Note: the PDK is modified. The flow below ran on ASAP7 with modified .lib files, in which the cells' delays, pin capacitances and power were randomly rescaled. The results are therefore not those of the original ASAP7. The other PDK files (.lef, .gds, wire RC) are unchanged.

$ cat src/rtl/uart_pkg.sv
// Shared types and widths for the UART frame receiver.
package uart_pkg;

    localparam int UART_DATA_W = 8;
    localparam int UART_CNT_W  = 10;

    typedef enum logic [2:0] {
        IDLE   = 3'd0,
        START  = 3'd1,
        DATA   = 3'd2,
        PARITY = 3'd3,
        STOP   = 3'd4
    } state_t;

endpackage

$ cat src/rtl/uart_sync.sv
// Multi-flop synchronizer for the asynchronous serial line; resets to the idle level (1).
module uart_sync #(
    parameter int SYNC_STAGES = 2
) (
    input  logic clk,
    input  logic rst,
    input  logic d,
    output logic q
);

    logic [SYNC_STAGES-1:0] chain;

    always_ff @(posedge clk) begin
        if (rst) begin
            chain <= '1;
        end else begin
            chain <= {chain[SYNC_STAGES-2:0], d};
        end
    end

    assign q = chain[SYNC_STAGES-1];

endmodule

$ cat src/rtl/uart_frame_rx.sv
// UART frame receiver: start, 8 data bits LSB first, optional even parity, stop.
// Define UART_RX_PARITY_EN to receive and check the parity bit; otherwise frames are 10 bits.
module uart_frame_rx
    import uart_pkg::*;
#(
    parameter int SYNC_STAGES = 2
) (
    input  logic                  clk,
    input  logic                  rst,
    input  logic                  rx_line,
    input  logic [UART_CNT_W-1:0] clks_per_bit,
    output logic [UART_DATA_W-1:0] out_data,
    output logic                  out_valid,
    input  logic                  out_ready,
    output logic                  parity_err,
    output logic                  frame_err,
    output logic                  overrun,
    output logic                  busy,
    output logic [2:0]            fsm_state
);

    // Handshake: a byte transfers in any cycle where out_valid && out_ready are both
    // high at the rising edge; out_valid and the flags hold steady until then.

    state_t                 state, state_nxt;
    logic [UART_CNT_W-1:0]  cnt, cnt_nxt;
    logic [2:0]             bit_idx, bit_idx_nxt;
    logic [UART_DATA_W-1:0] shift, shift_nxt;
    logic                   rx_s, rx_prev;
    logic                   bit_done, half_done, stop_sample;
`ifdef UART_RX_PARITY_EN
    logic                   par_bit, par_bit_nxt;
`endif

    uart_sync #(.SYNC_STAGES(SYNC_STAGES)) u_sync (
        .clk (clk),
        .rst (rst),
        .d   (rx_line),
        .q   (rx_s)
    );

    // >= rather than == so a mid-frame clks_per_bit change can never strand the counter.
    assign bit_done  = (cnt >= clks_per_bit);
    assign half_done = (cnt >= (clks_per_bit >> 1));

    always_ff @(posedge clk) begin
        if (rst) begin
            state   <= IDLE;
            cnt     <= '0;
            bit_idx <= '0;
            shift   <= '0;
            rx_prev <= 1'b1;
`ifdef UART_RX_PARITY_EN
            par_bit <= 1'b0;
`endif
        end else begin
            state   <= state_nxt;
            cnt     <= cnt_nxt;
            bit_idx <= bit_idx_nxt;
            shift   <= shift_nxt;
            rx_prev <= rx_s;
`ifdef UART_RX_PARITY_EN
            par_bit <= par_bit_nxt;
`endif
        end
    end

    always_comb begin
        state_nxt   = state;
        cnt_nxt     = cnt;
        bit_idx_nxt = bit_idx;
        shift_nxt   = shift;
        stop_sample = 1'b0;
`ifdef UART_RX_PARITY_EN
        par_bit_nxt = par_bit;
`endif
        case (state)
            IDLE: begin
                cnt_nxt     = '0;
                bit_idx_nxt = '0;
                if (rx_prev && !rx_s) begin
                    state_nxt = START;
                end
            end
            START: begin
                if (half_done) begin
                    cnt_nxt     = '0;
                    bit_idx_nxt = '0;
                    state_nxt   = rx_s ? IDLE : DATA;
                end else begin
                    cnt_nxt = cnt + 10'd1;
                end
            end
            DATA: begin
                if (bit_done) begin
                    cnt_nxt     = '0;
                    shift_nxt   = {rx_s, shift[UART_DATA_W-1:1]};
                    bit_idx_nxt = bit_idx + 3'd1;
                    if (bit_idx == 3'd7) begin
`ifdef UART_RX_PARITY_EN
                        state_nxt = PARITY;
`else
                        state_nxt = STOP;
`endif
                    end
                end else begin
                    cnt_nxt = cnt + 10'd1;
                end
            end
`ifdef UART_RX_PARITY_EN
            PARITY: begin
                if (bit_done) begin
                    cnt_nxt     = '0;
                    par_bit_nxt = rx_s;
                    state_nxt   = STOP;
                end else begin
                    cnt_nxt = cnt + 10'd1;
                end
            end
`endif
            STOP: begin
                if (bit_done) begin
                    cnt_nxt     = '0;
                    stop_sample = 1'b1;
                    state_nxt   = IDLE;
                end else begin
                    cnt_nxt = cnt + 10'd1;
                end
            end
            default: begin
                cnt_nxt   = '0;
                state_nxt = IDLE;
            end
        endcase
    end

    // A stop sample wins over acceptance, so a byte arriving as the old one leaves is not lost.
    always_ff @(posedge clk) begin
        if (rst) begin
            out_data  <= '0;
            out_valid <= 1'b0;
            frame_err <= 1'b0;
            overrun   <= 1'b0;
`ifdef UART_RX_PARITY_EN
            parity_err <= 1'b0;
`endif
        end else if (stop_sample) begin
            out_data  <= shift;
            out_valid <= 1'b1;
            frame_err <= ~rx_s;
            overrun   <= out_valid && !out_ready;
`ifdef UART_RX_PARITY_EN
            parity_err <= (par_bit != ^shift);
`endif
        end else if (out_valid && out_ready) begin
            out_valid <= 1'b0;
        end
    end

`ifndef UART_RX_PARITY_EN
    assign parity_err = 1'b0;
`endif

    assign busy      = (state != IDLE);
    assign fsm_state = state;

endmodule

$ cat config.mk
export PLATFORM = asap7
export DESIGN_NAME = uart_frame_rx
export DESIGN_NICKNAME = d
export VERILOG_FILES = /design/src/rtl/uart_pkg.sv /design/src/rtl/uart_sync.sv /design/src/rtl/uart_frame_rx.sv
export SDC_FILE = /design/constraint.sdc
export NUM_CORES = 1
export LEC_CHECK = 0
export ABC_AREA = 1
export CORE_ASPECT_RATIO = 0.7
export CORE_MARGIN = 1.2
export CORE_UTILIZATION = 40
export CORNER = WC
export CTS_CLUSTER_DIAMETER = 10
export DETAILED_ROUTE_END_ITERATION = 10
export DONT_BUFFER_PORTS = 1
export PLACE_DENSITY = 0.61
export SYNTH_ARGS = -nofsm -noshare
export SYNTH_HDL_FRONTEND = slang
export SYNTH_SLANG_ARGS = --single-unit
export WC_NLDM_LIB_FILES = /design/modified/asap7sc7p5t_AO_RVT_SS_nldm_211120.lib /design/modified/asap7sc7p5t_INVBUF_RVT_SS_nldm_220122.lib /design/modified/asap7sc7p5t_OA_RVT_SS_nldm_211120.lib /design/modified/asap7sc7p5t_SIMPLE_RVT_SS_nldm_211120.lib /design/modified/asap7sc7p5t_SEQ_RVT_SS_nldm_220123.lib
$ cat constraint.sdc
# times in ps, capacitances in fF
create_clock -name clk -period 630 [get_ports clk]
set_clock_uncertainty 5 [all_clocks]
set_input_delay 63 -clock clk [delete_from_list [all_inputs] [get_ports clk]]
set_output_delay 63 -clock clk [all_outputs]
set_load 1 [all_outputs]
$ cat asap7_excerpts/config.mk
# From asap7/config.mk (excerpt)
# A value set with ?= is a default, which the design's own settings replace.
export DONT_USE_CELLS          = *x1p*_ASAP7* *xp*_ASAP7*
export DONT_USE_CELLS          += SDF* ICG*
export MIN_ROUTING_LAYER       ?= M2
export MIN_CLK_ROUTING_LAYER   ?= M4
export MAX_ROUTING_LAYER       ?= M7
$ cat asap7_excerpts/tech.lef
# From asap7/lef/asap7_tech_1x_201209.lef (excerpt)
LAYER M2
  TYPE ROUTING ;
  DIRECTION HORIZONTAL ;
  WIDTH 0.018 ;
  PITCH 0.045 0.036 ;
END M2
LAYER M3
  TYPE ROUTING ;
  DIRECTION VERTICAL ;
  PITCH 0.036 ;
  WIDTH 0.018 ;
END M3
LAYER M4
  TYPE ROUTING ;
  DIRECTION HORIZONTAL ;
  PITCH 0.048 ;
  WIDTH 0.024 ;
END M4
LAYER M5
  TYPE ROUTING ;
  DIRECTION VERTICAL ;
  PITCH 0.048 ;
  WIDTH 0.024 ;
END M5
LAYER M6
  TYPE ROUTING ;
  DIRECTION HORIZONTAL ;
  PITCH 0.064 ;
  WIDTH 0.032 ;
END M6
LAYER M7
  TYPE ROUTING ;
  DIRECTION VERTICAL ;
  PITCH 0.064 ;
  WIDTH 0.032 ;
  TYPE ROUTING ;
  DIRECTION VERTICAL ;
END M7
# From asap7/lef/asap7sc7p5t_28_R_1x_220121a.lef (excerpt)
SITE asap7sc7p5t
  CLASS CORE ;
  SIZE 0.054 BY 0.270 ;
END asap7sc7p5t
$ cat asap7_excerpts/setRC.tcl
# From asap7/setRC.tcl (excerpt)
# kohm/um and fF/um, for estimates until the routed wires are extracted.
set_layer_rc -layer M2 -resistance 4.62311E-02 -capacitance 1.84542E-01
set_layer_rc -layer M3 -resistance 3.63251E-02 -capacitance 1.53955E-01
set_layer_rc -layer M4 -resistance 2.03083E-02 -capacitance 1.89434E-01
set_layer_rc -layer M5 -resistance 1.93005E-02 -capacitance 1.71593E-01
set_layer_rc -layer M6 -resistance 1.18619E-02 -capacitance 1.76146E-01
set_layer_rc -layer M7 -resistance 1.25311E-02 -capacitance 1.47030E-01
set_wire_rc -signal -resistance 3.23151E-02 -capacitance 1.73323E-01
set_wire_rc -clock -resistance 5.13971E-02 -capacitance 1.44549E-01
$ cat asap7_excerpts/modified/cells.lib
/* modified .lib (not the original values) */
/* Excerpt of the modified library that the flow read. Cells: for some kinds of gate, the type with
   the most total area after synthesis (run 1). It also covers part of the worst setup path after
   synthesis (run 1). Some of that path's arcs have their delay table, with only the index points
   near the path's slews and loads. Where several tables fit an arc's edges, the slowest sets its
   delay; tables that set no delay on this path are left out. Further tables are examples, with
   their first few index points only. Units and nominal conditions, the same in each file, are given
   once. Other cells, attributes and tables are omitted. */
/* /design/modified/asap7sc7p5t_AO_RVT_SS_nldm_211120.lib (modified) */
library (asap7sc7p5t_AO_RVT_SS_nldm_211120) {
  delay_model : table_lookup;
  capacitive_load_unit (1,ff);
  leakage_power_unit : "1pW";
  time_unit : "1ps";
  voltage_unit : "1V";
  nom_voltage : 0.63;
  lu_table_template (delay_template_7x7_x1) {
    variable_1 : input_net_transition;
    variable_2 : total_output_net_capacitance;
  }
  power_lut_template (power_template_7x7_x1) {
    variable_1 : input_transition_time;
    variable_2 : total_output_net_capacitance;
  }
  cell (AOI21x1_ASAP7_75t_R) {
    area : 0.11664;
    leakage_power () {
      value : 2478.01;
    }
    pin (Y) {
      direction : output;
      function : "(!A1 * !B) + (!A2 * !B)";
      max_capacitance : 23.04;
      internal_power () {
        related_pin : "B";
        when : "(!A1 * !A2)";
        rise_power (power_template_7x7_x1) {
          index_1 ("5, 10");
          index_2 ("0.36, 0.72");
          values ( \
            "0.294958, 0.29857", \
            "0.289875, 0.291791" \
          );
        }
      }
    }
    pin (A1) {
      direction : input;
      capacitance : 1.06033;
      rise_capacitance : 1.05143;
      fall_capacitance : 1.06033;
    }
    pin (A2) {
      direction : input;
      capacitance : 0.911913;
      rise_capacitance : 0.911913;
      fall_capacitance : 0.909596;
    }
    pin (B) {
      direction : input;
      capacitance : 1.09834;
      rise_capacitance : 1.09834;
      fall_capacitance : 1.09617;
    }
  }
  cell (AOI22x1_ASAP7_75t_R) {
    area : 0.1458;
    pin (Y) {
      direction : output;
      function : "(!A1 * !B1) + (!A1 * !B2) + (!A2 * !B1) + (!A2 * !B2)";
      max_capacitance : 46.08;
      timing () {
        related_pin : "B1";
        timing_sense : negative_unate;
        timing_type : combinational;
        when : "(!A1 * !A2 * B2)";
        cell_fall (delay_template_7x7_x1) {
          index_1 ("40, 80, 160");
          index_2 ("1.44, 2.88");
          values ( \
            "24.7628, 31.6455", \
            "32.1011, 40.182", \
            "42.5535, 53.2312" \
          );
        }
      }
    }
    pin (A1) {
      direction : input;
      capacitance : 1.01729;
      rise_capacitance : 1.01729;
      fall_capacitance : 1.0038;
    }
    pin (A2) {
      direction : input;
      capacitance : 1.15575;
      rise_capacitance : 1.15575;
      fall_capacitance : 1.15529;
    }
    pin (B1) {
      direction : input;
      capacitance : 0.928162;
      rise_capacitance : 0.928162;
      fall_capacitance : 0.925198;
    }
    pin (B2) {
      direction : input;
      capacitance : 1.0695;
      rise_capacitance : 1.0596;
      fall_capacitance : 1.0695;
    }
  }
}
/* /design/modified/asap7sc7p5t_INVBUF_RVT_SS_nldm_220122.lib (modified) */
library (asap7sc7p5t_INVBUF_RVT_SS_nldm_211120) {
  lu_table_template (delay_template_7x7_x1) {
    variable_1 : input_net_transition;
    variable_2 : total_output_net_capacitance;
  }
  cell (BUFx12f_ASAP7_75t_R) {
    area : 0.26244;
    pin (Y) {
      direction : output;
      function : "A";
      max_capacitance : 368.64;
      timing () {
        related_pin : "A";
        timing_sense : positive_unate;
        timing_type : combinational;
        cell_fall (delay_template_7x7_x1) {
          index_1 ("10, 20, 40, 80");
          index_2 ("5.76, 11.52, 23.04");
          values ( \
            "32.3832, 36.7906, 44.2421", \
            "36.9053, 41.3259, 48.6965", \
            "45.5996, 50.1217, 57.5391", \
            "58.2516, 63.0164, 70.7939" \
          );
        }
      }
    }
    pin (A) {
      direction : input;
      capacitance : 2.71974;
      rise_capacitance : 2.71974;
      fall_capacitance : 2.71853;
    }
  }
  cell (BUFx6f_ASAP7_75t_R) {
    area : 0.1458;
    leakage_power () {
      value : 11654.9;
    }
    pin (Y) {
      direction : output;
      function : "A";
      max_capacitance : 184.32;
    }
    pin (A) {
      direction : input;
      capacitance : 1.39905;
      rise_capacitance : 1.39905;
      fall_capacitance : 1.39752;
    }
  }
  cell (INVx1_ASAP7_75t_R) {
    area : 0.04374;
    leakage_power () {
      value : 770.802;
    }
    pin (Y) {
      direction : output;
      function : "!A";
      max_capacitance : 46.08;
      timing () {
        related_pin : "A";
        timing_sense : negative_unate;
        timing_type : combinational;
        cell_rise (delay_template_7x7_x1) {
          index_1 ("40, 80, 160");
          index_2 ("0.72, 1.44, 2.88");
          values ( \
            "21.9828, 29.2406, 40.2273", \
            "29.1356, 39.2416, 54.4172", \
            "38.1611, 52.1685, 73.3729" \
          );
        }
      }
    }
    pin (A) {
      direction : input;
      capacitance : 0.584554;
      rise_capacitance : 0.584554;
      fall_capacitance : 0.583893;
    }
  }
}
/* /design/modified/asap7sc7p5t_OA_RVT_SS_nldm_211120.lib (modified) */
library (asap7sc7p5t_OA_RVT_SS_nldm_211120) {
  lu_table_template (delay_template_7x7_x1) {
    variable_1 : input_net_transition;
    variable_2 : total_output_net_capacitance;
  }
  cell (OAI21x1_ASAP7_75t_R) {
    area : 0.11664;
    leakage_power () {
      value : 3054.74;
    }
    pin (Y) {
      direction : output;
      function : "(!A1 * !A2) + (!B)";
      max_capacitance : 46.08;
      timing () {
        related_pin : "B";
        timing_sense : negative_unate;
        timing_type : combinational;
        when : "(!A1 * A2)";
        cell_fall (delay_template_7x7_x1) {
          index_1 ("40, 80");
          index_2 ("1.44, 2.88, 5.76");
          values ( \
            "28.1565, 36.2098, 50.2464", \
            "37.3393, 48.0836, 65.2452" \
          );
        }
      }
    }
    pin (A1) {
      direction : input;
      capacitance : 1.10022;
      rise_capacitance : 1.10022;
      fall_capacitance : 1.08977;
    }
    pin (A2) {
      direction : input;
      capacitance : 0.935573;
      rise_capacitance : 0.935573;
      fall_capacitance : 0.933574;
    }
    pin (B) {
      direction : input;
      capacitance : 1.24929;
      rise_capacitance : 1.2483;
      fall_capacitance : 1.24929;
    }
  }
}
/* /design/modified/asap7sc7p5t_SIMPLE_RVT_SS_nldm_211120.lib (modified) */
library (asap7sc7p5t_SIMPLE_RVT_SS_nldm_211120) {
  lu_table_template (delay_template_7x7_x1) {
    variable_1 : input_net_transition;
    variable_2 : total_output_net_capacitance;
  }
  power_lut_template (power_template_7x7_x1) {
    variable_1 : input_transition_time;
    variable_2 : total_output_net_capacitance;
  }
  cell (AND3x1_ASAP7_75t_R) {
    area : 0.08748;
    leakage_power () {
      value : 3362.39;
    }
    pin (Y) {
      direction : output;
      function : "(A * B * C)";
      max_capacitance : 46.08;
      timing () {
        related_pin : "A";
        timing_sense : positive_unate;
        timing_type : combinational;
        cell_rise (delay_template_7x7_x1) {
          index_1 ("5, 10");
          index_2 ("0.72, 1.44, 2.88");
          values ( \
            "44.6609, 52.7854, 66.8802", \
            "46.3467, 54.4233, 68.5584" \
          );
        }
      }
    }
    pin (A) {
      direction : input;
      capacitance : 0.609021;
      rise_capacitance : 0.607221;
      fall_capacitance : 0.609021;
    }
    pin (B) {
      direction : input;
      capacitance : 0.567358;
      rise_capacitance : 0.567358;
      fall_capacitance : 0.557202;
    }
    pin (C) {
      direction : input;
      capacitance : 0.566481;
      rise_capacitance : 0.566481;
      fall_capacitance : 0.554363;
    }
  }
  cell (MAJx2_ASAP7_75t_R) {
    area : 0.13122;
    leakage_power () {
      value : 3067.34;
    }
    pin (Y) {
      direction : output;
      function : "(A * B) + (A * C) + (B * C)";
      max_capacitance : 92.16;
      timing () {
        related_pin : "A";
        timing_sense : positive_unate;
        timing_type : combinational;
        cell_rise (delay_template_7x7_x1) {
          index_1 ("5, 10, 20");
          index_2 ("1.44, 2.88");
          values ( \
            "37.4178, 44.3674", \
            "39.2178, 46.148", \
            "42.9903, 49.9054" \
          );
        }
      }
    }
    pin (A) {
      direction : input;
      capacitance : 0.761556;
      rise_capacitance : 0.761164;
      fall_capacitance : 0.761556;
    }
    pin (B) {
      direction : input;
      capacitance : 1.43334;
      rise_capacitance : 1.42183;
      fall_capacitance : 1.43334;
    }
    pin (C) {
      direction : input;
      capacitance : 1.20919;
      rise_capacitance : 1.20919;
      fall_capacitance : 1.20685;
    }
  }
  cell (NAND2x1_ASAP7_75t_R) {
    area : 0.08748;
    leakage_power () {
      value : 1305.47;
    }
    pin (Y) {
      direction : output;
      function : "(!A) + (!B)";
      max_capacitance : 46.08;
      timing () {
        related_pin : "A";
        timing_sense : negative_unate;
        timing_type : combinational;
        cell_rise (delay_template_7x7_x1) {
          index_1 ("20, 40");
          index_2 ("0.72, 1.44");
          values ( \
            "21.1351, 26.1256", \
            "28.1292, 33.8446" \
          );
        }
      }
      internal_power () {
        related_pin : "B";
        rise_power (power_template_7x7_x1) {
          index_1 ("5, 10");
          index_2 ("0.72, 1.44, 2.88");
          values ( \
            "0.196639, 0.20279, 0.207264", \
            "0.188563, 0.196265, 0.201599" \
          );
        }
      }
    }
    pin (A) {
      direction : input;
      capacitance : 1.14687;
      rise_capacitance : 1.14687;
      fall_capacitance : 1.1066;
    }
    pin (B) {
      direction : input;
      capacitance : 1.14631;
      rise_capacitance : 1.1462;
      fall_capacitance : 1.14631;
    }
  }
  cell (NOR2x1_ASAP7_75t_R) {
    area : 0.08748;
    leakage_power () {
      value : 2218.15;
    }
    pin (Y) {
      direction : output;
      function : "(!A * !B)";
      max_capacitance : 46.08;
    }
    pin (A) {
      direction : input;
      capacitance : 1.05303;
      rise_capacitance : 1.02266;
      fall_capacitance : 1.05303;
    }
    pin (B) {
      direction : input;
      capacitance : 1.07033;
      rise_capacitance : 1.07033;
      fall_capacitance : 1.0684;
    }
  }
  cell (NOR3x1_ASAP7_75t_R) {
    area : 0.16038;
    pin (Y) {
      direction : output;
      function : "(!A * !B * !C)";
      max_capacitance : 46.08;
      timing () {
        related_pin : "A";
        timing_sense : negative_unate;
        timing_type : combinational;
        cell_fall (delay_template_7x7_x1) {
          index_1 ("10, 20, 40");
          index_2 ("0.72, 1.44, 2.88");
          values ( \
            "15.5876, 19.9563, 28.3631", \
            "19.7148, 24.001, 32.4606", \
            "26.1449, 31.9907, 41.1254" \
          );
        }
      }
    }
    pin (A) {
      direction : input;
      capacitance : 1.38505;
      rise_capacitance : 1.38505;
      fall_capacitance : 1.37978;
    }
    pin (B) {
      direction : input;
      capacitance : 1.3426;
      rise_capacitance : 1.30235;
      fall_capacitance : 1.3426;
    }
    pin (C) {
      direction : input;
      capacitance : 1.29207;
      rise_capacitance : 1.24393;
      fall_capacitance : 1.29207;
    }
  }
  cell (OR3x1_ASAP7_75t_R) {
    area : 0.08748;
    leakage_power () {
      value : 1442.09;
    }
    pin (Y) {
      direction : output;
      function : "(A) + (B) + (C)";
      max_capacitance : 46.08;
      timing () {
        related_pin : "A";
        timing_sense : positive_unate;
        timing_type : combinational;
        cell_rise (delay_template_7x7_x1) {
          index_1 ("5, 10");
          index_2 ("0.72, 1.44");
          values ( \
            "18.6733, 23.4039", \
            "20.3661, 25.12" \
          );
        }
      }
    }
    pin (A) {
      direction : input;
      capacitance : 0.565654;
      rise_capacitance : 0.565654;
      fall_capacitance : 0.564892;
    }
    pin (B) {
      direction : input;
      capacitance : 0.52623;
      rise_capacitance : 0.519438;
      fall_capacitance : 0.52623;
    }
    pin (C) {
      direction : input;
      capacitance : 0.526767;
      rise_capacitance : 0.517565;
      fall_capacitance : 0.526767;
    }
  }
  cell (TIELOx1_ASAP7_75t_R) {
    area : 0.04374;
    leakage_power () {
      value : 4.12929;
    }
    pin (L) {
      direction : output;
      function : "0";
    }
  }
  cell (XNOR2x2_ASAP7_75t_R) {
    area : 0.16038;
    leakage_power () {
      value : 4067.15;
    }
    pin (Y) {
      direction : output;
      function : "(A * B) + (!A * !B)";
      max_capacitance : 92.16;
      timing () {
        related_pin : "A";
        timing_sense : positive_unate;
        timing_type : combinational;
        when : "B";
        cell_rise (delay_template_7x7_x1) {
          index_1 ("5, 10, 20");
          index_2 ("1.44, 2.88");
          values ( \
            "38.9933, 46.1896", \
            "40.6116, 47.8104", \
            "43.801, 50.9866" \
          );
        }
      }
    }
    pin (A) {
      direction : input;
      capacitance : 0.80295;
      rise_capacitance : 0.802226;
      fall_capacitance : 0.80295;
    }
    pin (B) {
      direction : input;
      capacitance : 0.764324;
      rise_capacitance : 0.764324;
      fall_capacitance : 0.688547;
    }
  }
}
/* /design/modified/asap7sc7p5t_SEQ_RVT_SS_nldm_220123.lib (modified) */
library (asap7sc7p5t_SEQ_RVT_SS_nldm_220123) {
  lu_table_template (delay_template_7x7) {
    variable_1 : input_net_transition;
    variable_2 : total_output_net_capacitance;
  }
  power_lut_template (passive_power_template_7x1) {
    variable_1 : input_transition_time;
  }
  cell (DFFHQNx1_ASAP7_75t_R) {
    area : 0.2916;
    leakage_power () {
      value : 6390.93;
    }
    pin (QN) {
      direction : output;
      function : "IQN";
      max_capacitance : 46.08;
      timing () {
        related_pin : "CLK";
        timing_sense : non_unate;
        timing_type : rising_edge;
        cell_fall (delay_template_7x7) {
          index_1 ("5, 10, 20");
          index_2 ("2.88, 5.76");
          values ( \
            "152.657, 184.834", \
            "155.735, 187.921", \
            "161.835, 194.034" \
          );
        }
      }
    }
    pin (CLK) {
      direction : input;
      capacitance : 0.433239;
      rise_capacitance : 0.43317;
      fall_capacitance : 0.433239;
      internal_power () {
        when : "(!D * !QN)";
        fall_power (passive_power_template_7x1) {
          index_1 ("5, 10, 20");
          values ( \
            "0.374581, 0.372835, 0.369435" \
          );
        }
      }
    }
    pin (D) {
      direction : input;
      capacitance : 0.508984;
      rise_capacitance : 0.508984;
      fall_capacitance : 0.503097;
    }
    ff (IQN,IQNN) {
      clocked_on : "CLK";
      next_state : "!D";
    }
  }
}
Results with the modified .lib:
-- Cells and area after synthesis (run 1), for the excerpt's cell types
- instances and area (cell ; count ; area (µm²)):
    DFFHQNx1 ; 38 ; 11.081
    AOI21x1 ; 36 ; 4.199
    NAND2x1 ; 27 ; 2.362
    OAI21x1 ; 18 ; 2.100
    INVx1 ; 44 ; 1.925
    XNOR2x2 ; 10 ; 1.604
    NOR2x1 ; 17 ; 1.487
    OR3x1 ; 8 ; 0.700
    BUFx6f ; 4 ; 0.583
    AOI22x1 ; 3 ; 0.437
    NOR3x1 ; 2 ; 0.321
    BUFx12f ; 1 ; 0.262
    MAJx2 ; 2 ; 0.262
    AND3x1 ; 2 ; 0.175
    TIELOx1 ; 1 ; 0.044
    other types (15) ; 66 ; 7.407
    all cells ; 279 ; 34.948

-- Cell delays on the worst setup path before layout (run 1)
No wires, ideal clock.
- path kind: flip-flop to flip-flop
- clock arrival at the launching flip-flop: 0.0 ps
- arc by arc (cell ; arc ; transitions ; input slew (ps) ; fanout ; load capacitance (fF) ; arc delay (ps)):
    DFFHQNx1 ; CLK->QN ; rise->fall ; 0.0 ; 6 ; 4.55 ; 168.2
    INVx1 ; A->Y ; fall->rise ; 119.0 ; 3 ; 2.11 ; 54.0
    AOI22x1 ; B1->Y ; rise->fall ; 66.6 ; 2 ; 1.65 ; 30.8
    NAND2x1 ; A->Y ; fall->rise ; 36.5 ; 1 ; 1.39 ; 32.1
    NOR3x1 ; A->Y ; rise->fall ; 36.4 ; 3 ; 2.24 ; 35.5
    AOI21x1 ; A2->Y ; fall->rise ; 47.3 ; 3 ; 2.88 ; 39.3
    OAI21x1 ; B->Y ; rise->fall ; 55.6 ; 4 ; 4.72 ; 50.6
    AO21x2 ; A1->Y ; fall->fall ; 68.2 ; 1 ; 2.72 ; 59.8
    BUFx12f ; A->Y ; fall->fall ; 25.5 ; 10 ; 20.50 ; 49.5
    AOI21x1 ; B->Y ; fall->rise ; 33.0 ; 1 ; 0.51 ; 21.1
- arrival: 540.9 ps
- required time: 574.4 ps
- setup slack: 33.5 ps

Results with the modified .lib:
==> results of run 1 <==
cells in the final DEF, fill, tap and decap left out:
cell type   n
AND2x2      1
AND3x1      2
AO21x1     21
AO21x2      2
AO22x1      1
AOI211x1    1
AOI21x1    36
AOI22x1     3
BUFx2      27
BUFx3       7
BUFx4       5
BUFx6f      2
DFFHQNx1   38
INVx1      44
INVx2       2
MAJx2       2
NAND2x1    26
NAND2x2     2
NAND3x1     5
NOR2x1     16
NOR2x2     10
NOR3x1      2
OA21x2      2
OAI21x1    18
OAI22x1     2
OR2x2       6
OR3x1       8
TIELOx1     1
XNOR2x2    10
XOR2x2      7
worst max-delay path: cells and delay by family, from the launching register on:
family	cells	cell delay, ps
flip-flops	1	166
AO/OA/AOI/OAI	4	118
buffers and inverters	2	116
AND/OR/NAND/NOR	3	88
XOR/XNOR	1	74
power by group through the flow:
| stage | clock network, mW | registers [mW] | logic [mW] |
|---|---|---|---|
| floorplan | 0 | 0.0503 | 0.0196 |
| global route | 0.0475 | 0.0483 | 0.0218 |
| detailed placement | 0 | 0.0504 | 0.0192 |
| CTS | 0.0460 | 0.0483 | 0.0208 |
| global placement | 0 | 0.0504 | 0.0191 |
| finish | 0.0453 | 0.0483 | 0.0207 |
cell families after synthesis:
logic type	after synthesis	synth area share
AO/OA/AOI/OAI	85	0.271
AND/OR/NAND/NOR	78	0.227
buffers and inverters	58	0.0985
flip-flops	38	0.317
XOR/XNOR	17	0.0780
adder cells (fa/ha/maj)	2	0.00751
other	1	0.00125
final cells by class:
cell class                 instances  area (um^2)  area share
clock buffer                       7        0.802      0.0207
timing repair buffer              34         2.58      0.0665
tap                               56         1.63      0.0421
sequential                        38         11.1       0.286
tie                                1       0.0437     0.00113
multi-input combinational        183         20.6       0.531
inverter                          46         2.04      0.0526
registers in the layout, summed over array words and instances, names as in the netlist:
signal	cells
rx_prev	1
bit_idx	3
cnt	10
fsm_state	3
shift	8
out_data	8
frame_err	1
overrun	1
out_valid	1
u_sync.chain	2
worst paths after layout:
kind | end | slack, ps
max | fsm_state[1] | 23
min | u_sync.chain[0] | 6
max reg2reg | fsm_state[1] | 23
min reg2reg | u_sync.chain[1] | 110
metal layers:
layer  routed length (um)  global-route usage  share of wire  vias up
M2                    279               0.137           0.50     1152
M1                      -                   -              -      948
M4                     44              0.0249          0.078       17
M5                     18              0.0118          0.032        0
M6                      0                   0              0        0
M3                    220              0.0808           0.39       74
M7                      0                   0              0        -
what timing repair did:
item                                    in CTS  in global routing
resized for setup                            0                  4
endpoints found under the hold margin       37                  0
setup buffers                                0                  7
cloned                                       1                  0
endpoints found under the setup margin       1                 20
pin swaps                                    1                  0
hold buffers                                 5                  0
through the flow:
stage	hold slack (ps)	instance area, um^2	setup WS (ps)
after floorplan	61.6	34.9	33.5
after global placement	41.9	36.9	14.0
after detailed placement	42.0	36.9	8.52
after CTS	5.26	38.1	4.37
after global routing	2.75	38.8	-2.29
final	5.64	38.8	23.0
==> key figures, run 1 <==
Pwr
  – Peak VDD IR: 1230 uV
  – Clock power share: 0.396
  – Sw Share: 0.268
  – P per Cell Area: 2950 mW/mm^2
  – Combinational share of power: 0.181
  – Cell Int Power: 0.0830 mW
  – Sequential share of power: 0.423
  – NetSw: 0.0306 mW
  – P_leak: 766 nW
  – Pwr Total: 0.114 mW

Worst hold path
  – Hold_sp: rx_line
  – Min-Delay Path Class: in2reg
  – Hold depth: 3

Cells and area
  – Fraction of layout cells with a size suffix above 1: 0.275
  – Layout area overhead: 11.0%
  – FILL cells: 424
  – Antenna cells: 0
  – Nets: 323
  – Finished Layout Cells: 365
  – Util after Layout: 0.461

Die
  – DIE AREA: 139 um^2
  – Die width: 13.6 um
  – Die Y: 10.2 um
  – Initial Util: 0.416
  – IO Count: 30
  – Number of placement rows: 28
  – Core area: 84.1 um^2

Synthesis
  – Top cells by count, synth: INVx1, DFFHQNx1, AOI21x1
  – Yosys Warn Count: 1
  – Syn Area/Cell: 0.125 um^2
  – Synth top area cells: DFFHQNx1, AOI21x1, NAND2x1, OAI21x1, INVx1
  – Yosys cell types: 30
  – Most common cell in the synthesized netlist: INVx1
  – Synthesized area: 34.9 um^2
  – Async set or reset register ratio after synthesis: 0
  – Ys flop type: DFFHQNx1
  – Seq/Total Area, Yosys: 0.317
  – Post-Synthesis Cells: 279
  – Post-Syn Nets: 293
  – Post-synthesis register bit count: 38
  – Synth top area share: 0.317
  – Yosys top cell by area: DFFHQNx1

Critical path
  – Critical Path Start: cnt[5]
  – Startpoint types: flip-flop
  – Slowest stage delay, CP: 166 ps
  – R2R depth: 10
  – Worst path slowest cell: DFFHQNx1
  – CP Max Fanout: 5
  – CP Data Arrival Time: 669 ps
  – Crit path top cell by count: AOI21x1
  – RR Startpoint: cnt[5]
  – Worst EP required: 692 ps
  – Setup CP Type: reg2reg
  – Crit. End Element: flip-flop
  – Crit-path cells: BUFx3, XNOR2x2, NOR2x1, AOI21x1, NAND2x1, OAI21x1, BUFx2, AOI21x1, NAND3x1, AOI21x1

Timing
  – Final Max Tran Viols: 0
  – Fmax: 1650 MHz
  – Final setup vio count: 0
  – Slew headroom: 0.343
  – Slew @ Worst Pin: 210 ps
  – Min Tclk post-route: 607 ps
  – Setup TNS: 0 ps
  – Tcrit/Tclk final: 0.963
  – Final hold vios: 0

Global route
  – Pin count of the biggest net entering global routing: 28
  – Total GRT Usage: 0.0519
  – Vias in the first global route: 2010
  – First-pass GRT wire length: 927 um
  – Remaining global-route overflow: 0

CTS
  – Maximum clock path buffer count: 2
  – CTS tree: built
  – Clock Tree Root: BUFx4
  – Cts bufs inserted: 5
  – Max H-tree Level: 2
  – Worst-Skew Late Latency: 105 ps
  – Clock Pin Slew Worst Setup and Hold Paths: 42 ps
  – TritonCTS sink count: 38

Job
  – Max cap viols: 0

Detailed routing
  – DRT Pass-1 Iters: 2
  – Antenna-violating nets left: 0
  – Vias post-DR: 2191
  – Vias per cell: 6.00
  – # DRC: 0
  – Post-Route WL: 562 um
  – Initial DRC Count: 40
  – WL/cell: 1.54 um

Placement
  – Final GP Congestion: 0.531
  – Cells after DPL: 345
  – Estimated wirelength of the detail-placed design: 447 um
  – Quantity of I/O buffers inserted on ports: 0

Run status
  – Status: finished, final reports clean
No activity file was read; power rests on OpenSTA's default activity.
==> inputs of run 2 (changes only) <==
SYNTH_HIERARCHICAL = 1   (was unset)
SYNTH_MINIMUM_KEEP_SIZE = 0   (was unset)
Results with the modified .lib:
==> run 2 against run 1 <==
Clock power fell by 13%. Sequential power barely moved. Wire length did not move. Sequential share of layout area rose by 0.35 points. Non-clock buffer count fell by 7. Area after synthesis fell by 0.21%. Synthesized cell count rose by 4.7%. Design area fell by 1.2%.
==> key figures, run 2 <==
Run status
  – Status: finished, final reports clean

Timing
  – Slew @ Worst Pin: 157 ps
  – Min Tclk post-route: 601 ps
  – Unrepaired setup endpoints after global routing: no
  – Final hold vios: 0
  – Final setup vio count: 0
  – Final Max Tran Viols: 0
  – Fmax: 1660 MHz
  – Setup TNS: 0 ps
  – Tcrit/Tclk final: 0.954
  – Slew headroom: 0.509

Synthesis
  – Yosys top cell by area: DFFHQNx1
  – Async set or reset register ratio after synthesis: 0
  – Yosys cell types: 28
  – Seq/Total Area, Yosys: 0.318
  – Ys flop type: DFFHQNx1
  – Post-Syn Nets: 306
  – Synth top area cells: DFFHQNx1, AOI21x1, INVx1, NAND2x1, NOR2x1
  – Synth top area share: 0.318
  – Yosys Warn Count: 33
  – Synthesized area: 34.9 um^2
  – Top cells by count, synth: INVx1, DFFHQNx1, AOI21x1
  – Most common cell in the synthesized netlist: INVx1
  – Post-Synthesis Cells: 292
  – Syn Area/Cell: 0.119 um^2
  – Post-synthesis register bit count: 38

Detailed routing
  – WL/cell: 1.52 um
  – DRT Pass-1 Iters: 2
  – Vias post-DR: 2254
  – # DRC: 0
  – Initial DRC Count: 29
  – Post-Route WL: 562 um
  – Vias per cell: 6.09
  – WL M3: 219 um
  – M4 routed WL: 46 um
  – Antenna-violating nets left: 0
  – DRT M2 WL: 271 um

Critical path
  – Crit. End Element: flip-flop
  – Worst EP required: 698 ps
  – Critical path buffers and inverters: 3
  – CP Data Arrival Time: 669 ps
  – Startpoint types: flip-flop
  – Slowest stage delay, CP: 152 ps
  – R2R Setup Slk: 29 ps
  – Worst path slowest cell: DFFHQNx1
  – Setup CP Type: reg2reg
  – RR Startpoint: cnt[5]
  – Reg2reg end: out_data[2]
  – CP top delay family: compound AO/OA/AOI/OAI gates
  – CP Max Fanout: 10
  – Crit-path cells: BUFx6f, NAND2x1, INVx1, AOI21x1, NOR2x1, OAI21x1, AO21x1, NAND2x1, BUFx3, AO21x1, AOI21x1
  – R2R depth: 11

Cells and area
  – Biggest regs: cnt (10), out_data (8), shift (8)
  – Fraction of layout cells with a size suffix above 1: 0.236
  – Antenna cells: 0
  – Max reg flops: 10
  – Layout area overhead: 9.87%
  – Commonest cells after routing, fill and taps aside: INVx1, DFFHQNx1, AOI21x1
  – Nets: 327
  – Area taken by multi-input logic gates: 19.9 um^2
  – FILL cells: 440
  – Leading cell type in the layout, fill and taps excluded: INVx1
  – Top reg by flops: cnt
  – Register area: 11.1 um^2

Pwr
  – Peak VDD IR: 1200 uV
  – Pwr Total: 0.107 mW
  – P per Cell Area: 2780 mW/mm^2
  – P_leak: 754 nW

Worst hold path
  – Hold depth: 3
  – Hold_sp: rx_line
  – Min-Delay Path Class: in2reg
  – Worst Hold End: u_sync/chain[0]

Die
  – Die Y: 10.2 um
  – Core area: 83.7 um^2
  – Number of placement rows: 28
  – IO Count: 30
  – DIE AREA: 138 um^2
  – Initial Util: 0.417
  – Die width: 13.6 um

CTS
  – Maximum clock path buffer count: 2
  – Max H-tree Level: 2
  – CTS tree: built
  – Worst-Skew Late Latency: 106 ps
  – Clock Pin Slew Worst Setup and Hold Paths: 45 ps
  – TritonCTS sink count: 38
  – Clock Tree Root: BUFx4
  – Cts bufs inserted: 5

Placement
  – Quantity of I/O buffers inserted on ports: 0
  – Estimated wirelength of the detail-placed design: 444 um
  – Final GP Congestion: 0.542

Global route
  – Vias in the first global route: 2111
  – Total GRT Usage: 0.0533
  – First-pass GRT wire length: 954 um
  – Remaining global-route overflow: 0
  – Pin count of the biggest net entering global routing: 28

Job
  – Max cap viols: 0
-- run 2: cell types whose count changed after synthesis, sizes merged --
cell	previous run	this run
AND3	2	3
AND2	1	0
NAND2	28	29
XNOR2	10	9
AOI21	36	35
BUF	12	13
OA21	2	11
NOR2	26	27
INV	46	58
AO21	22	14
OR3	8	7
-- run 2: timing repair --
item	4_1_cts	5_1_grt
setup buffers	0	5
setup endpoints to repair	6	10
endpoints found under the hold margin	38	0
pin swaps	0	0
hold buffers	6	0
-- run 2: cells by family (layout without fill, tap and decap cells) --
| group | after synthesis | in the layout | synth area share |
|---|---|---|---|
| AO/OA/AOI/OAI | 85 | 85 | 0.274 |
| XOR/XNOR | 16 | 16 | 0.0736 |
| adder cells (fa/ha/maj) | 2 | 2 | 0.00753 |
| buffers and inverters | 71 | 93 | 0.110 |
| flip-flops | 38 | 38 | 0.318 |
| other | 1 | 1 | 0.00125 |
| AND/OR/NAND/NOR | 79 | 79 | 0.216 |
-- run 2: stage by stage --
step                      cell area, um^2  cells  hold slack [ps]  utilization  setup slack (ps)
after floorplan                      34.9    292             50.9            -              34.0
final                                38.3    370             3.28        0.458              29.0
after CTS                            37.9    365             1.95        0.453              12.8
after detailed placement             36.6    351             44.4        0.438              5.59
after global routing                 38.3    370            0.573        0.458             0.413
after global placement               36.6    351             42.9        0.438              16.6
-- run 2: how the worst max path moves through the flow --
stage | from | end | slack [ps] | cells past startpoint
final | cnt[5] | out_data[2] | 29 | 11
after global routing | cnt[2] | cnt[9] | 0.4 | 10
after CTS | cnt[7] | out_data[3] | 13 | 9
after detailed placement | cnt[2] | cnt[9] | 6 | 10
after global placement | cnt[7] | cnt[2] | 17 | 8
after floorplan | cnt[7] | shift[6] | 34 | 9
-- run 2: per-layer routing --
| layer | GRT usage | vias up |
|---|---|---|
| M1 | - | 955 |
| M2 | 0.131 | 1195 |
| M3 | 0.0889 | 78 |
| M4 | 0.0234 | 24 |
| M5 | 0.0185 | 2 |
| M6 | 0 | 0 |
| M7 | 0 | - |
-- run 2: area by class of cell --
cell class                 instances  area share
inverter                          58      0.0670
tap                               56      0.0426
sequential                        38       0.289
tie                                1     0.00114
timing repair buffer              27      0.0609
multi-input combinational        182       0.521
clock buffer                       5      0.0133
clock inverter                     3     0.00533
-- run 2: worst reg2reg max path, stage delays in order (launching register included) --
cell and delay [ps]:
DFFHQNx1 152, BUFx6f 59, NAND2x1 40, INVx1 28
AOI21x1 25, NOR2x1 28, OAI21x1 29, AO21x1 52
NAND2x1 28, BUFx3 60, AO21x1 44, AOI21x1 19
-- run 2: where the power goes --
part / leakage [nW] / internal [mW] / switching (mW)
Sequential: 199 / 0.0472 / 0.000842
Combinational: 535 / 0.00738 / 0.0112
Clock: 20.1 / 0.0197 / 0.0195
Total: 754 / 0.0743 / 0.0315
==> inputs of run 3 (changes only) <==
ABC_AREA = unset   (was 1)
CORE_UTILIZATION = 60   (was 40)
PLACE_DENSITY = 0.82   (was 0.61)
Results with the modified .lib:
==> run 3 against run 2 <==
Flip-flop and latch count stayed put. Worst hold slack better by 4.1 ps. First-iteration DRC count is 83% higher. Critical path type unchanged. Global-route usage is 2.0 points higher. Design area is 6.8% lower. Combinational power is 4% lower. Die area is 33% lower. Critical endpoint is now cnt[2]. Synthesized cell count is 22% lower. Register-to-register slack worse by 20 ps. Wire length is 1.4% lower.
==> key figures, run 3 <==
Cells and area
  – Top reg by flops: cnt
  – Nets: 285
  – Layout area overhead: 14.0%
  – Max reg flops: 10
  – Antenna cells: 0
  – Design area: 35.7 um^2
  – Biggest regs: cnt (10), out_data (8), shift (8)
  – Commonest cells after routing, fill and taps aside: BUFx2, DFFHQNx1, INVx1, NAND2x1, OA211x2
  – Fraction of layout cells with a size suffix above 1: 0.493
  – Leading cell type in the layout, fill and taps excluded: BUFx2

Synthesis
  – Yosys top cell by area: DFFHQNx1
  – Yosys Warn Count: 33
  – Synth top area cells: DFFHQNx1, OA211x2, NAND2x1, AND3x4, INVx1
  – Seq/Total Area, Yosys: 0.354
  – Post-Syn Nets: 241
  – Top cells by count, synth: DFFHQNx1, NAND2x1, INVx1
  – Post-Synthesis Cells: 227
  – Ys flop type: DFFHQNx1
  – Synthesized area: 31.3 um^2
  – Synth top area share: 0.354
  – Most common cell in the synthesized netlist: DFFHQNx1
  – Yosys cell types: 40
  – Syn Area/Cell: 0.138 um^2
  – Post-synthesis register bit count: 38
  – Async set or reset register ratio after synthesis: 0

Detailed routing
  – DRT Pass-1 Iters: 4
  – Vias post-DR: 2173
  – Vias per cell: 6.92
  – Initial DRC Count: 53
  – Antenna-violating nets left: 0
  – # DRC: 0
  – Post-Route WL: 554 um
  – WL/cell: 1.76 um

Critical path
  – Reg2reg end: cnt[2]
  – CP Data Arrival Time: 692 ps
  – Setup CP Type: reg2reg
  – Worst EP required: 701 ps
  – R2R depth: 7
  – RR Startpoint: cnt[7]
  – R2R Setup Slk: 9 ps
  – CP Max Fanout: 5
  – Crit. End Element: flip-flop
  – Startpoint types: flip-flop

Global route
  – First-pass GRT wire length: 878 um
  – GR Util M3: 0.124
  – M4 Usage GRT: 0.0313
  – Pin count of the biggest net entering global routing: 24
  – Vias in the first global route: 1930
  – Total GRT Usage: 0.0732
  – M2 usage: 0.184
  – Remaining global-route overflow: 0
  – Layer with the highest usage: M2

Pwr
  – Peak VDD IR: 1450 uV
  – P per Cell Area: 2990 mW/mm^2
  – P_leak: 856 nW

CTS
  – Clock Pin Slew Worst Setup and Hold Paths: 68 ps
  – Maximum clock path buffer count: 2
  – CTS tree: built
  – Worst-Skew Late Latency: 108 ps
  – Max H-tree Level: 2
  – TritonCTS sink count: 38
  – Cts bufs inserted: 5
  – Clock Tree Root: BUFx2

Die
  – DIE AREA: 93.2 um^2
  – Core area: 48.7 um^2
  – Die Y: 8.45 um
  – Number of placement rows: 21
  – IO Count: 30
  – Die width: 11.0 um
  – Initial Util: 0.643

Worst hold path
  – Min-Delay Path Class: in2reg
  – Worst Hold End: fsm_state[2]
  – Hold depth: 4
  – Hold_sp: rst

Timing
  – Hold_ws: 7.37 ps
  – Slew headroom: 0.283
  – Slew @ Worst Pin: 230 ps
  – Final Max Tran Viols: 0
  – Final hold vios: 0
  – Min Tclk post-route: 621 ps
  – Unrepaired setup endpoints after global routing: yes
  – Tcrit/Tclk final: 0.986
  – Final setup vio count: 0
  – Fmax: 1610 MHz

Placement
  – Placed Area: 32.7 um^2
  – Quantity of I/O buffers inserted on ports: 0
  – Final GP Congestion: 0.534
  – Estimated wirelength of the detail-placed design: 391 um

Run status
  – Status: finished, final reports clean

Job
  – Max cap viols: 0
run 3: per-layer routing:
metal  up-vias  wire (um)
M5           0         19
M7           -          0
M4          21         67
M1         877          -
M3         125        234
M6           0          0
M2        1150        233
run 3: how the worst max path moves through the flow:
stage / startpoint / endpoint / depth (start not counted)
finish: cnt[7] / cnt[2] / 7
CTS: cnt[8] / out_data[1] / 6
global placement: cnt[5] / cnt[2] / 6
global route: cnt[3] / frame_err / 6
detailed placement: cnt[5] / cnt[7] / 6
floorplan: cnt[0] / shift[5] / 8
run 3: cell families (layout without fill, tap and decap cells):
kind of cell | after synthesis | in the layout | share of synthesized area
AO/OA/AOI/OAI | 62 | 63 | 0.247
XOR/XNOR | 9 | 9 | 0.0461
AND/OR/NAND/NOR | 78 | 78 | 0.260
adder cells (fa/ha/maj) | 3 | 3 | 0.0126
other | 1 | 1 | 0.00140
flip-flops | 38 | 38 | 0.354
buffers and inverters | 36 | 80 | 0.0791
run 3: power breakdown:
part	leakage [nW]	total (mW)	internal (mW)	switching, mW
Clock	22.7	0.0402	0.0218	0.0184
Sequential	199	0.0482	0.0471	0.000847
Combinational	635	0.0183	0.00986	0.00781
Total	856	0.107	0.0788	0.0270
run 3: worst max-delay path, cell delays in order (launching register included):
cell and delay [ps]:
DFFHQNx1 194, BUFx2 70, OAI22x1 23, AO221x1 46, AO211x2 45, AND3x1 63
OA211x2 75, AND3x4 68
run 3: per-stage QoR:
stage,cells,setup WS [ps],power (mW),setup TNS (ps),utilization
after floorplan,227,2.62,0.0652,0,-
after global placement,277,-3.46,0.0663,-22.8,0.671
after detailed placement,277,-3.34,0.0665,-21.9,0.671
after CTS,304,-16.1,0.106,-169,0.717
after global routing,314,-7.25,0.109,-26.7,0.733
final,314,8.96,0.107,0,0.733
run 3: what timing repair did:
action                                  CTS  global route
endpoints found under the setup margin   28            32
setup buffers                             2             9
gates resized for setup                   5             2
gates cloned                              2             1
hold endpoints to repair                  8             0
pin swaps                                 8             6
hold buffers                             15             0
run 3: cell type report:
class / count / area, um^2
multi-input combinational: 153 / 17.8
fill: 233 / 13.0
sequential: 38 / 11.1
timing repair buffer: 45 / 3.57
tap: 42 / 1.22
inverter: 27 / 1.21
clock buffer: 7 / 0.685
clock inverter: 1 / 0.0437
tie: 1 / 0.0437
